`src/rtl/pc_fetch_sequencer_pkg.sv`:
```
// Shared definitions for the PC fetch sequencer: state encoding, PC constants
// and the ripple-carry adder used for next-PC arithmetic.
package pc_fetch_sequencer_pkg;

   typedef enum logic [1:0] {
      IDLE  = 2'd0,
      FETCH = 2'd1,
      HOLD  = 2'd2
   } state_t;

   localparam logic [31:0] PC_INCR         = 32'd4;
   localparam int          JUMP_REGION_MSB = 31;
   localparam int          JUMP_REGION_LSB = 28;

   // Bit-serial ripple-carry sum, modulo 2^32; the carry-out is dropped.
   function automatic logic [31:0] ripple_add32(input logic [31:0] a, input logic [31:0] b);
      logic        carry;
      logic [31:0] sum;
      carry = 1'b0;
      sum   = '0;
      for (int i = 0; i < 32; i++) begin
         sum[i] = a[i] ^ b[i] ^ carry;
         carry  = (a[i] & b[i]) | (carry & (a[i] ^ b[i]));
      end
      return sum;
   endfunction

endpackage

```
`src/rtl/pc_fetch_sequencer_if.sv`:
```
// Bundles the instruction-memory fetch bus and the decode handshake of the
// PC fetch sequencer; master is the sequencer, slave is memory plus decode.
interface pc_fetch_sequencer_if;
   logic               imem_req;
   logic        [31:0] imem_addr;
   logic               imem_ack;
   logic        [31:0] imem_rdata;
   logic        [31:0] instr;
   logic               instr_valid;
   logic        [31:0] pc;
   logic        [31:0] pc_plus4;
   logic               advance;
   logic               stall;
   logic               branch_taken;
   logic signed [31:0] branch_offset;
   logic               jump;
   logic        [25:0] jump_target;

   modport master (
      output imem_req, imem_addr, instr, instr_valid, pc, pc_plus4,
      input  imem_ack, imem_rdata, advance, stall, branch_taken,
             branch_offset, jump, jump_target
   );

   modport slave (
      input  imem_req, imem_addr, instr, instr_valid, pc, pc_plus4,
      output imem_ack, imem_rdata, advance, stall, branch_taken,
             branch_offset, jump, jump_target
   );
endinterface

```
`src/rtl/pc_fetch_sequencer_pc_next_calc.sv`:
```
// Combinational next-PC logic: pc+4, branch target and jump target, with
// jump taking priority over a taken branch.
module pc_next_calc
   import pc_fetch_sequencer_pkg::*;
(
   input  logic               [31:0] pc,
   input  logic                      branch_taken,
   input  logic signed        [31:0] branch_offset,
   input  logic                      jump,
   input  logic               [25:0] jump_target,
   output logic               [31:0] pc_plus4,
   output logic               [31:0] next_pc
);

   logic signed [31:0] offset_bytes;
   logic        [31:0] branch_target;
   logic        [31:0] jump_dest;

   // Word offset scaled to bytes; the top two offset bits fall off, matching modulo-2^32 arithmetic.
   assign offset_bytes  = branch_offset <<< 2;
   assign pc_plus4      = ripple_add32(pc, PC_INCR);
   assign branch_target = ripple_add32(pc_plus4, $unsigned(offset_bytes));
   assign jump_dest     = {pc_plus4[JUMP_REGION_MSB:JUMP_REGION_LSB], jump_target, 2'b00};

   always_comb begin
      next_pc = pc_plus4;
      if (jump) begin
         next_pc = jump_dest;
      end else if (branch_taken) begin
         next_pc = branch_target;
      end
   end

endmodule

```
`src/rtl/pc_fetch_sequencer.sv`:
```
// Program-counter stage: fetches the word at pc over req/ack, holds it for
// decode until an unstalled advance, then steps pc to the computed next PC.
module pc_fetch_sequencer
   import pc_fetch_sequencer_pkg::*;
#(
   parameter logic [31:0] RESET_VECTOR = 32'h0000_0000
)
(
   input  logic                  clk,
   input  logic                  reset_n,
   pc_fetch_sequencer_if.master  bus
);

   state_t      state;
   logic [31:0] pc_cur;
   logic [31:0] instr_buf;
   logic        req;
   logic        valid;
   logic [31:0] pc_plus4;
   logic [31:0] next_pc;
   logic        accept;

   assign accept = bus.advance && !bus.stall;

   pc_next_calc u_next (
      .pc            (pc_cur),
      .branch_taken  (bus.branch_taken),
      .branch_offset (bus.branch_offset),
      .jump          (bus.jump),
      .jump_target   (bus.jump_target),
      .pc_plus4      (pc_plus4),
      .next_pc       (next_pc)
   );

   // Async reset drops req/valid immediately, abandoning any fetch in flight.
   always_ff @(posedge clk or negedge reset_n) begin
      if (!reset_n) begin
         state     <= IDLE;
         pc_cur    <= RESET_VECTOR;
         instr_buf <= '0;
         req       <= 1'b0;
         valid     <= 1'b0;
      end else begin
         case (state)
            IDLE: begin
               state <= FETCH;
               req   <= 1'b1;
            end
            FETCH: begin
               if (bus.imem_ack) begin
                  instr_buf <= bus.imem_rdata;
                  valid     <= 1'b1;
                  req       <= 1'b0;
                  state     <= HOLD;
               end
            end
            HOLD: begin
               if (accept) begin
                  pc_cur <= next_pc;
                  valid  <= 1'b0;
                  req    <= 1'b1;
                  state  <= FETCH;
               end
            end
            default: begin
               state <= IDLE;
               req   <= 1'b0;
               valid <= 1'b0;
            end
         endcase
      end
   end

   assign bus.imem_req    = req;
   assign bus.imem_addr   = pc_cur;
   assign bus.instr       = instr_buf;
   assign bus.instr_valid = valid;
   assign bus.pc          = pc_cur;
   assign bus.pc_plus4    = pc_plus4;

endmodule

```
`src/flat_wrapper.sv`:
```
// flat-port wrapper written by rule: the top's interface ports become plain ports
module pc_fetch_sequencer_flat import pc_fetch_sequencer_pkg::*;
#(
   parameter logic [31:0] RESET_VECTOR = 32'h0000_0000
)
  (clk, reset_n, bus_imem_req, bus_imem_addr, bus_instr, bus_instr_valid, bus_pc, bus_pc_plus4, bus_imem_ack, bus_imem_rdata, bus_advance, bus_stall, bus_branch_taken, bus_branch_offset, bus_jump, bus_jump_target);
  pc_fetch_sequencer_if bus_i ();
  input  logic clk;
  input  logic reset_n;
  output wire logic [$bits(bus_i.imem_req)-1:0] bus_imem_req;
  output wire logic [$bits(bus_i.imem_addr)-1:0] bus_imem_addr;
  output wire logic [$bits(bus_i.instr)-1:0] bus_instr;
  output wire logic [$bits(bus_i.instr_valid)-1:0] bus_instr_valid;
  output wire logic [$bits(bus_i.pc)-1:0] bus_pc;
  output wire logic [$bits(bus_i.pc_plus4)-1:0] bus_pc_plus4;
  input wire logic [$bits(bus_i.imem_ack)-1:0] bus_imem_ack;
  input wire logic [$bits(bus_i.imem_rdata)-1:0] bus_imem_rdata;
  input wire logic [$bits(bus_i.advance)-1:0] bus_advance;
  input wire logic [$bits(bus_i.stall)-1:0] bus_stall;
  input wire logic [$bits(bus_i.branch_taken)-1:0] bus_branch_taken;
  input wire logic [$bits(bus_i.branch_offset)-1:0] bus_branch_offset;
  input wire logic [$bits(bus_i.jump)-1:0] bus_jump;
  input wire logic [$bits(bus_i.jump_target)-1:0] bus_jump_target;
  assign bus_imem_req = bus_i.imem_req;
  assign bus_imem_addr = bus_i.imem_addr;
  assign bus_instr = bus_i.instr;
  assign bus_instr_valid = bus_i.instr_valid;
  assign bus_pc = bus_i.pc;
  assign bus_pc_plus4 = bus_i.pc_plus4;
  assign bus_i.imem_ack = bus_imem_ack;
  assign bus_i.imem_rdata = bus_imem_rdata;
  assign bus_i.advance = bus_advance;
  assign bus_i.stall = bus_stall;
  assign bus_i.branch_taken = bus_branch_taken;
  assign bus_i.branch_offset = bus_branch_offset;
  assign bus_i.jump = bus_jump;
  assign bus_i.jump_target = bus_jump_target;
  pc_fetch_sequencer #(.RESET_VECTOR(RESET_VECTOR)) u_core (.clk(clk), .reset_n(reset_n), .bus(bus_i));
endmodule
```
`config.mk`:
```
export PLATFORM = ihp-sg13g2
export DESIGN_NAME = pc_fetch_sequencer_flat
export DESIGN_NICKNAME = d
export VERILOG_FILES = /design/src/rtl/pc_fetch_sequencer_pkg.sv /design/src/rtl/pc_fetch_sequencer_if.sv /design/src/rtl/pc_fetch_sequencer_pc_next_calc.sv /design/src/rtl/pc_fetch_sequencer.sv /design/src/flat_wrapper.sv
export SDC_FILE = /design/constraint.sdc
export NUM_CORES = 1
export LEC_CHECK = 0
export BUFFER_PORTS_ARGS = -buffer_cell sg13g2_buf_2
export CORE_MARGIN = 24
export CORE_UTILIZATION = 40
export CTS_CLUSTER_DIAMETER = 100
export DETAILED_ROUTE_END_ITERATION = 8
export GPL_ROUTABILITY_DRIVEN = 0
export SYNTH_ARGS = -nofsm -noshare
export SYNTH_HDL_FRONTEND = slang
export SYNTH_SLANG_ARGS = --single-unit
```
`constraint.sdc`:
```
create_clock -name clk -period 3 [get_ports clk]
set_input_delay 0 -clock clk [delete_from_list [all_inputs] [get_ports clk]]
set_output_delay 0 -clock clk [all_outputs]
set_load 0.01 [all_outputs]
```
==> reports/results.ini, run 1 <==
[cells_and_area]
ff_latch_area_um2 = 3190
antennaDiodeCount = 0
final_common_cell = buf_2
syn_to_final_growth_pct = 34.0
fillerInstances = 1634
final_cell_mix = buf_2, buf_1, o21ai_1
drive_gt1_frac = 0.223
nNetsFinal = 1348
multiInputGateArea_um2 = 7090

[timing]
slew_headroom = 0.861
drv_fanout = 1
setup_viol = 3
finClkSkew_ns = 0.0118
fmax_mhz = 328
drv_slew = 0
rsz0062_at_grt = yes
timing.final.crit_share = 1.02
tightest_slew_ns = 0.350
worst_slack_ns = -0.0523
finalCriticalPeriod_ns = 3.05
hold_violations = 0

[critical_path]
cp_data_arrival_time_ns = 3.21
required_ns = 3.16
critical_path_class = reg -> reg
startpoint_type = flop
r2r_start = u_core.bus.imem_addr[2]
r2r_end = u_core.bus.imem_addr[30]
timing.reg2reg.setup_slack_ns = -0.05
cp_max_fo = 8
end_kind = flop
r2r_cells = 21

[global_route]
antenna_found_initial = 0
grt_overflow = 0
grt_pass1_wl_mm = 53.0
grt_use_total = 0.0952
grt_pass1_vias = 7693
grt_start_max_net_pins = 17

[synthesis]
synth_cells = 919
syn-cell-area_um2 = 11700
ys_warn_count = 1
ys_ff_latch = 65
synth_comb_area_leader = simple AND/OR/NAND/NOR gates
syn_avg_cell_area_um2 = 12.7
muxShareOfSynthArea = 0.0636
ys_types = 37
synth-compound-area-share = 0.207
synth_xor_area_frac = 0.0832
yosysSeqAreaShare = 0.272
yosys.area_share.simple = 0.250

[die]
core_um2 = 28400
die_height_um = 219
tap_cells = 0
die_area_um2 = 47900
io_pins = 227
start_util = 0.411
row_count = 44
die_w_um = 219

[route]
vias = 7560
drtAntennaViolNets = 0
routed_via_density = 5.98
drt_iter0_markers = 401
wl_per_cell_um = 27.7
drc = 0
wl_mm = 35.1
drtPass1Iterations = 5

[run_status]
violations = fanout limit, setup timing
status = finished, violations left

[placed_design]
portBuffers = 218
pre_cts_slack_ns = -0.0513
dp_hpwl_mm = 27.2

[power_and_ir_drop]
p_per_area_nw_per_um2 = 378
peakVddDrop_mv = 6.26
p_leak_nw = 907
p_total_w = 0.00592

[min_path]
hp-class = in -> reg
min_from = bus_advance
min_to = u_core.bus.instr_valid
holdPathStages = 4

[cts]
clockBufferDepth = 2
clock_sinks = 65
numCtsBuffers = 17
h-tree-depth = 4
clk_latency_ns = 0.30
root_buffer = buf_8
cts_tree = done
clk_pin_slew_worst_paths_ns = 0.03

[job]
drv_cap = 0

## worst max-delay path by stage
stage / cells past startpoint / startpoint / end / slack (ns)
after floorplan: 21 / u_core.bus.imem_addr[2] / u_core.bus.imem_addr[30] / 0.13
final: 21 / u_core.bus.imem_addr[2] / u_core.bus.imem_addr[30] / -0.05
after global routing: 20 / u_core.bus.imem_addr[2] / u_core.bus.imem_addr[31] / -0.26
after CTS: 20 / u_core.bus.imem_addr[2] / u_core.bus.imem_addr[31] / 0.0003
after detailed placement: 20 / u_core.bus.imem_addr[2] / u_core.bus.imem_addr[31] / -0.05
after global placement: 19 / u_core.bus.imem_addr[2] / u_core.bus.imem_addr[31] / 0.002
## registers in the layout (all words and copies together), names as in the netlist
register and count:
u_core.bus.instr 32, u_core.bus.imem_addr 30, u_core.bus.instr_valid 1, u_core.state 2
## cells in the mapped netlist
cell type,number,area share
nand4_1,14,0.013
and3_1,11,0.012
a21oi_1,54,0.042
and2_1,15,0.012
nor3_1,23,0.018
nor3_2,4,0.0056
nand3b_1,6,0.0065
a221oi_1,19,0.024
dfrbpq_1,65,0.27
buf_2,15,0.012
nor4_2,4,0.0075
nor2_1,72,0.045
a21o_1,14,0.015
and4_1,11,0.014
or3_1,4,0.0043
a22oi_1,35,0.032
tielo,1,0.00062
nand3_1,23,0.018
nand2b_1,15,0.012
xor2_1,10,0.012
a21oi_2,2,0.0025
nand2_2,2,0.0019
nor2_2,1,0.00093
nand2_1,88,0.055
mux2_1,41,0.064
buf_4,4,0.0050
or2_1,7,0.0054
buf_8,7,0.014
xnor2_1,57,0.071
o21ai_1,118,0.092
nor2b_1,8,0.0062
inv_2,1,0.00062
buf_16,1,0.0039
nor4_1,9,0.0084
inv_1,47,0.022
or4_1,5,0.0062
buf_1,106,0.066
## critical path, cell delays in order (launching register included)
cell and delay (ns):
dfrbpq_2 0.20, buf_8 0.08, and3_2 0.12, buf_1 0.09
a221oi_1 0.19, a22oi_1 0.15, or4_1 0.21, o21ai_1 0.05
buf_4 0.14, nand3_1 0.14, nand4_1 0.10, nand4_1 0.13
a221oi_1 0.20, buf_2 0.14, o21ai_1 0.08, o21ai_1 0.11
and3_2 0.21, buf_1 0.10, a21oi_2 0.03, or4_1 0.16
a221oi_1 0.17, xnor2_1 0.12
## metal layers
layer	wire, um	vias to the layer above	track usage	share of wire
Metal2	17700	3520	0.225	0.51
Metal3	16400	177	0.162	0.47
Metal1	-	3858	-	-
Metal5	13	-	0	0.00037
Metal4	915	5	0.00110	0.026
## report_power, final
part,internal [W],switching (W)
combinational,0.00127,0.00153
sequential,0.00173,0.000217
clock,0.000812,0.000352
total,0.00382,0.00210
## metrics by stage
stage,hold WS (ns),cells,util,cell area (um2),TNS [ns]
after floorplan,0.0970,924,-,11700,0
after global placement,0.192,1151,0.479,13600,0
after detailed placement,0.194,1151,0.479,13600,-0.0654
after CTS,0.0191,1247,0.544,15400,0
after global routing,0.0413,1264,0.551,15700,-1.20
final,0.0314,1264,0.551,15700,-0.0804
## repair_timing
action	in CTS	in global routing
endpoints found under the setup margin	2	10
resized for setup	1	18
setup buffers	4	17
pin swaps	6	32
hold buffers	60	0
hold endpoints to repair	64	0
## kinds of logic (layout without fill, tap and decap cells)
logic type | count (synthesis) | in the layout
other | 1 | 6
DFF | 65 | 65
and+or+nand+nor | 322 | 322
AOI/OAI and AO/OA | 242 | 242
buffers and inverters | 181 | 521
muxes | 41 | 41
xor gates and xnor gates | 67 | 67
## final cells by class
class	instances	area share
Clock inverter	15	0.00521
Tie cell	6	0.00278
Timing Repair Buffer	441	0.271
Multi-Input combinational cell	672	0.453
Clock buffer	17	0.0478
Inverter	48	0.0168
Sequential cell	65	0.204
No activity file was read; power rests on OpenSTA's default activity.
==> run 2: changes to the inputs <==
==> constraint.sdc (replaced) <==
create_clock -name clk -period 3 [get_ports clk]
set_input_delay 0.3 -clock clk [delete_from_list [all_inputs] [get_ports clk]]
set_output_delay 0.3 -clock clk [all_outputs]
set_load 0.01 [all_outputs]
==> reports/results.ini, run 2 (same netlist as run 1, synthesis figures left out) <==
[timing]
rsz0062_at_grt = yes  ; unchanged
fmax_mhz = 328  ; about the same
finClkSkew_ns = 0.00904  ; was 0.0118 ns
drv_slew = 0  ; unchanged
slew_headroom = 0.839  ; was 0.861
worst_slack_ns = -0.0474  ; was -0.0523 ns
setup_viol = 3  ; unchanged
hold_violations = 0  ; unchanged
drv_fanout = 1  ; unchanged
finalCriticalPeriod_ns = 3.05  ; about the same
tightest_slew_ns = 0.404  ; was 0.350 ns
tns_ns = -0.0784  ; was -0.0804 ns
timing.final.crit_share = 1.02  ; about the same

[die]
start_util = 0.411  ; unchanged
io_pins = 227  ; unchanged
die_height_um = 219  ; unchanged
die_area_um2 = 47900  ; unchanged
tap_cells = 0  ; unchanged
core_um2 = 28400  ; unchanged
row_count = 44  ; unchanged
die_w_um = 219  ; unchanged

[power_and_ir_drop]
peakVddDrop_mv = 5.69  ; was 6.26 mV
p_leak_nw = 932  ; was 907 nW
p_per_area_nw_per_um2 = 398  ; was 378 nW/um2
p_total_w = 0.00589  ; was 0.00592 W

[route]
drtAntennaViolNets = 0  ; unchanged
drtPass1Iterations = 5  ; unchanged
wl_per_cell_um = 27.3  ; was 27.7 um
top_layer = Metal5  ; unchanged
drt_iter0_markers = 432  ; was 401
drt-metal2-wl_mm = 16.9  ; was 17.7 mm
wl_metal4_um = 906  ; was 915 um
drc = 0  ; unchanged
vias = 7304  ; was 7,560
wl_metal3_mm = 15.5  ; was 16.4 mm
wl_mm = 33.3  ; was 35.1 mm
routed_via_density = 5.99  ; was 5.98

[critical_path]
crit_path_frequent_cell = o21ai_1
cp_num_buf_inv = 4  ; was 5
slowest_stage = and4_1  ; was or4_1
cp_top_family = simple AND/OR/NAND/NOR gates  ; unchanged
end_kind = flop  ; unchanged
crit_chain = and4_1 -> nand4_1 -> buf_2 -> buf_4 -> nor4_2 -> nand3_1 -> xnor2_1 -> buf_2 -> nor3_2 -> nor3_1 -> buf_1 -> nand2b_1 -> o21ai_1 -> o21ai_1 -> o21ai_1 -> and3_2 -> nor4_1 -> or4_1 -> a221oi_1 -> xnor2_1  ; was buf_8 -> and3_2 -> buf_1 -> a221oi_1 -> a22oi_1 -> or4_1 -> o21ai_1 -> buf_4 -> nand3_1 -> nand4_1 -> nand4_1 -> a221oi_1 -> buf_2 -> o21ai_1 -> o21ai_1 -> and3_2 -> buf_1 -> a21oi_2 -> or4_1 -> a221oi_1 -> xnor2_1
critPathMaxStageDelay_ns = 0.23  ; was 0.21 ns
startpoint_type = flop  ; unchanged
critical_path_class = reg -> reg  ; unchanged
cp_max_fo = 5  ; was 8
required_ns = 3.16  ; about the same
cp_data_arrival_time_ns = 3.21  ; about the same

[cts]
clk_pin_slew_worst_paths_ns = 0.03  ; about the same
root_buffer = buf_8  ; unchanged
h-tree-depth = 4  ; unchanged
clk_latency_ns = 0.30  ; about the same
clockBufferDepth = 2  ; unchanged
cts_tree = done  ; unchanged
numCtsBuffers = 17  ; unchanged
clock_sinks = 65  ; unchanged

[cells_and_area]
antennaDiodeCount = 0  ; unchanged
final_common_cell = buf_2  ; unchanged
largest_reg_flops = 32  ; unchanged
nNetsFinal = 1304  ; was 1,348
final_cell_mix = buf_2, buf_1, o21ai_1  ; unchanged
fin_util = 0.522  ; was 0.551
drive_gt1_frac = 0.232  ; was 0.223
syn_to_final_growth_pct = 26.8  ; was 34.0%
fin_cells = 1220  ; was 1,264

[global_route]
grt_pass1_vias = 7243  ; was 7,693
grt_use_total = 0.0882  ; was 0.0952
grt_pass1_wl_mm = 49.3  ; was 53.0 mm
grt_start_max_net_pins = 17  ; unchanged
antenna_found_initial = 0  ; unchanged
grt_overflow = 0  ; unchanged

[run_status]
violations = fanout limit, setup timing  ; unchanged
status = finished, violations left  ; unchanged

[placed_design]
dp.cells = 1168  ; was 1,151
dp_hpwl_mm = 27.1  ; was 27.2 mm
portBuffers = 218  ; unchanged

[job]
drv_cap = 0  ; unchanged

[min_path]
hp-class = in -> reg  ; unchanged

-- run 2: cell count changes in the layout (fill, tap and decap cells not counted), sizes merged --
cell         previous run  this run
dlygate4sd3            60         0
buf                   398       414
-- run 2: path summary, 6_finish.rpt --
kind	startpoint	end	slack [ns]	depth (start not counted)
hold reg to reg	u_core.bus.instr[6]	u_core.bus.instr[6]	0.31	1
max in group asynchronous	reset_n	u_core.bus.imem_addr[22]	1.98	4
setup / recovery	u_core.bus.imem_addr[3]	u_core.bus.imem_addr[30]	-0.05	20
hold / removal	bus_imem_rdata[6]	u_core.bus.instr[6]	0.20	2
setup reg to reg	u_core.bus.imem_addr[3]	u_core.bus.imem_addr[30]	-0.05	20
min in group asynchronous	reset_n	u_core.bus.instr[18]	0.22	1
-- run 2: repair_timing --
action	in CTS	in global routing
endpoints found under the setup margin	6	10
hold buffers	0	0
endpoints found under the hold margin	0	0
pin swaps	12	26
setup buffers	12	9
gates resized for setup	2	19
-- run 2: where the power goes --
group / internal [W] / total [W] / switching [W]
Sequential: 0.00173 / 0.00195 / 0.000221
Clock: 0.000812 / 0.00116 / 0.000350
Combinational: 0.00128 / 0.00278 / 0.00150
-- run 2: worst register-to-register path, delay by kind of cell (launching register included) --
| family | cells | stage delay, ns |
|---|---|---|
| buffers and inverters | 4 | 0.44 |
| and+or+nand+nor | 10 | 1.48 |
| xor gates and xnor gates | 2 | 0.28 |
| DFF | 1 | 0.22 |
| AOI/OAI and AO/OA | 4 | 0.50 |
-- run 2: layout make-up --
cell class                 instances  area [um2]
fill                            1720       13600
inverter                          48         263
clock buffer                      17         749
sequential                        65        3190
timing repair buffer             397        3400
tie                                6        43.5
clock inverter                    15        81.6
multi-input combinational        672        7100
-- run 2: routing by layer --
metal,up-vias,track usage
Metal5,-,0
Metal4,4,0.00101
Metal3,169,0.146
Metal2,3367,0.213
Metal1,3764,-
-- run 2: metrics by stage --
step / hold WS, ns / setup WS [ns] / instance area (um2)
2_1_floorplan: 0.292 / 0.130 / 11700
3_3_place_gp: 0.299 / -0.0518 / 13800
3_5_place_dp: 0.309 / -0.100 / 13800
4_1_cts: 0.168 / -0.000841 / 14700
5_1_grt: 0.162 / -0.261 / 14800
6_report: 0.196 / -0.0474 / 14800
==> run 3: changes to the inputs <==
--- a/config.mk
+++ b/config.mk
@@ -6,11 +6,16 @@
 export NUM_CORES = 1
 export LEC_CHECK = 0
 export BUFFER_PORTS_ARGS = -buffer_cell sg13g2_buf_2
+export CELL_PAD_IN_SITES_DETAIL_PLACEMENT = 1
+export CELL_PAD_IN_SITES_GLOBAL_PLACEMENT = 1
 export CORE_MARGIN = 24
 export CORE_UTILIZATION = 40
+export CTS_BUF_LIST = sg13g2_buf_8
 export CTS_CLUSTER_DIAMETER = 100
 export DETAILED_ROUTE_END_ITERATION = 8
 export GPL_ROUTABILITY_DRIVEN = 0
+export PLACE_DENSITY_LB_ADDON = 0.1
 export SYNTH_ARGS = -nofsm -noshare
 export SYNTH_HDL_FRONTEND = slang
+export SYNTH_HIERARCHICAL = 1
 export SYNTH_SLANG_ARGS = --single-unit
==> reports/results.ini, run 3 <==
[synthesis]
synthTopCellsByArea = dfrbpq_1, mux2_1, nand2_1, xnor2_1, o21ai_1  ; was dfrbpq_1, o21ai_1, xnor2_1, buf_1, mux2_1
yosys.area_share.simple = 0.228  ; was 0.250
syn-cell-area_um2 = 10600  ; was 11,700 um2
yosysSeqAreaShare = 0.310  ; was 0.272
synth.most_common_cell = nand2_1  ; was o21ai_1
yosysTopAreaCellShare = 0.310  ; was 0.272
synth_xor_area_frac = 0.111  ; was 0.0832
synth-main-ff-cell = dfrbpq_1  ; unchanged
muxShareOfSynthArea = 0.122  ; was 0.0636
ys_top_cells_by_count = nand2_1, buf_1, o21ai_1  ; was o21ai_1, buf_1, nand2_1
ys_types = 36  ; was 37
synth_comb_area_leader = simple AND/OR/NAND/NOR gates  ; unchanged
synth-compound-area-share = 0.132  ; was 0.207
synth_nets = 853
yosysTopAreaCell = dfrbpq_1  ; unchanged
syn_avg_cell_area_um2 = 14.0  ; was 12.7 um2
ys_ff_latch = 67  ; was 65
synth_cells = 756  ; was 919
ys_warn_count = 5  ; was 1

[route]
drt_iter0_markers = 316  ; was 432
routed_via_density = 5.79  ; was 5.99
vias = 6529  ; was 7,304
wl_per_cell_um = 28.9  ; was 27.3 um
drc = 0  ; unchanged
drtAntennaViolNets = 0  ; unchanged
wl_mm = 32.6  ; was 33.3 mm
drtPass1Iterations = 4  ; was 5

[critical_path]
cp_data_arrival_time_ns = 3.38  ; was 3.21 ns
timing.reg2reg.setup_slack_ns = -0.27  ; was -0.05 ns
startpoint_type = flop  ; unchanged
end_kind = flop  ; unchanged
setup.worst_path.start = u_core/bus.imem_addr[2]  ; was u_core.bus.imem_addr[3]
critical_path_class = reg -> reg  ; unchanged
r2r_start = u_core/bus.imem_addr[2]  ; was u_core.bus.imem_addr[3]
cp_max_fo = 6  ; was 5
required_ns = 3.11  ; was 3.16 ns
r2r_end = u_core/bus.imem_addr[29]  ; was u_core.bus.imem_addr[30]
r2r_cells = 26  ; was 20

[cts]
h-tree-depth = 4  ; unchanged
clockBufferDepth = 2  ; unchanged
clk_latency_ns = 0.22  ; was 0.30 ns
clock_sinks = 67  ; was 65
clk_pin_slew_worst_paths_ns = 0.03  ; about the same
numCtsBuffers = 17  ; unchanged
cts_tree = done  ; unchanged
cts_hold_buf = 0  ; unchanged
root_buffer = buf_8  ; unchanged

[global_route]
grt_pass1_wl_mm = 48.9  ; was 49.3 mm
grt_overflow = 0  ; unchanged
grt.metal4_usage = 0.00137  ; was 0.00101
antenna_found_initial = 0  ; unchanged
grt_use_metal2 = 0.249  ; was 0.213
grt_start_max_net_pins = 17  ; unchanged
grt_busiest_layer = Metal2  ; unchanged
grt_use_total = 0.0940  ; was 0.0882
grt_pass1_vias = 6751  ; was 7,243
gr-usage-metal3 = 0.138  ; was 0.146

[timing]
finalCriticalPeriod_ns = 3.27  ; was 3.05 ns
timing.final.crit_share = 1.09  ; was 1.02
tightest_slew_ns = 0.321  ; was 0.404 ns
hold_violations = 0  ; unchanged
finClkSkew_ns = 0.00351  ; was 0.00904 ns
drv_slew = 0  ; unchanged
slew_headroom = 0.872  ; was 0.839
fmax_mhz = 305  ; was 328 MHz
worst_slack_ns = -0.275  ; was -0.0474 ns
drv_fanout = 1  ; unchanged
setup_viol = 6  ; was 3
rsz0062_at_grt = yes  ; unchanged

[die]
tap_cells = 0  ; unchanged
core_um2 = 25800  ; was 28,400 um2
die_area_um2 = 44400  ; was 47,900 um2
io_pins = 227  ; unchanged
start_util = 0.410  ; was 0.411
die_w_um = 211  ; was 219 um
die_height_um = 211  ; was 219 um
row_count = 42  ; was 44

[placed_design]
dpl_cell_area_um2 = 13100  ; was 13,800 um2
dp_hpwl_mm = 26.6  ; was 27.1 mm
portBuffers = 224  ; was 218

[min_path]
hp-class = in -> reg  ; unchanged
holdPathStages = 2  ; unchanged
min_to = u_core/state[0]  ; was u_core.bus.instr[6]
min_from = bus_imem_ack  ; was bus_imem_rdata[6]

[cells_and_area]
drive_gt1_frac = 0.296  ; was 0.232
ff_latch_area_um2 = 3290  ; was 3190 um2
fillerInstances = 1933  ; was 1,720
final_common_cell = buf_2  ; unchanged
antennaDiodeCount = 0  ; unchanged
multiInputGateArea_um2 = 6410  ; was 7100 um2
final_cell_mix = buf_2, buf_1, nand2_1  ; was buf_2, buf_1, o21ai_1
syn_to_final_growth_pct = 34.3  ; was 26.8%
nNetsFinal = 1212  ; was 1,304
final_area_um2 = 14200  ; was 14,800 um2

[power_and_ir_drop]
p_leak_nw = 683  ; was 932 nW
p_per_area_nw_per_um2 = 420  ; was 398 nW/um2
p_total_w = 0.00598  ; was 0.00589 W
peakVddDrop_mv = 4.46  ; was 5.69 mV

[run_status]
status = finished, violations left  ; unchanged
violations = fanout limit, setup timing  ; unchanged

[job]
drv_cap = 0  ; unchanged

## run 3: cell type report
type / count / area share
flip-flops and latches: 67 / 0.231
multi-input cells: 556 / 0.451
clock inverters: 15 / 0.00574
inverters: 40 / 0.0162
repair buffers: 433 / 0.268
clock buffers: 17 / 0.0282
## run 3: critical path, cell delays in order (launching register included)
cell      delay, ns
dfrbpq_2       0.19
nand4_1        0.13
buf_4          0.13
buf_8          0.08
nor4_2         0.17
buf_8          0.13
and4_1         0.16
and2_1         0.11
nand3_1        0.16
nor2_2         0.11
xnor2_1        0.20
buf_1          0.14
inv_2          0.05
nor2_2         0.08
nand2_2        0.06
a21o_1         0.13
nand3_1        0.06
buf_2          0.09
a221oi_1       0.09
buf_1          0.10
nor4_2         0.17
buf_1          0.14
a21oi_2        0.08
xnor2_1        0.11
nor2_1         0.08
xnor2_1        0.11
mux2_1         0.10
## run 3: logic make-up after synthesis
group | Yosys count
AND/OR/NAND/NOR | 266
AO/OA/AOI/OAI | 138
buffers and inverters | 133
XOR/XNOR | 81
multiplexers | 71
flip-flops | 67
## run 3: what timing repair did
item	in CTS	in global routing
endpoints found under the hold margin	0	0
resized for setup	24	30
setup endpoints to repair	9	13
setup buffers	27	27
pin swaps	31	25
## run 3: power by group
| group | total (W) | internal (W) | switching (W) |
|---|---|---|---|
| registers | 0.00201 | 0.00180 | 0.000208 |
| clock network | 0.000703 | 0.000427 | 0.000276 |
| logic | 0.00327 | 0.00158 | 0.00169 |
| total | 0.00598 | 0.00381 | 0.00217 |
## run 3: per-stage QoR
stage	instances	setup slack (ns)	TNS (ns)	hold slack (ns)	util
after floorplan	756	-0.00838	-0.00838	0.285	-
after detailed placement	1047	-0.295	-1.39	0.296	0.508
after global routing	1128	-0.494	-3.12	0.244	0.551
final	1128	-0.275	-1.48	0.257	0.551
after global placement	1047	-0.189	-0.762	0.288	0.508
after CTS	1106	-0.205	-0.849	0.247	0.540
## run 3: worst max path at each step
stage | endpoint | slack (ns)
after floorplan | u_core/bus.imem_addr[28] | -0.008
after global placement | u_core/bus.imem_addr[28] | -0.19
after detailed placement | u_core/bus.imem_addr[28] | -0.29
after CTS | u_core/bus.imem_addr[31] | -0.20
after global routing | u_core/bus.imem_addr[29] | -0.49
final | u_core/bus.imem_addr[29] | -0.27
## run 3: per-layer routing
layer / up-vias / wire [um]
Metal1: 3335 / -
Metal2: 3104 / 18800
Metal3: 90 / 13300
Metal4: 0 / 487
Metal5: - / 0
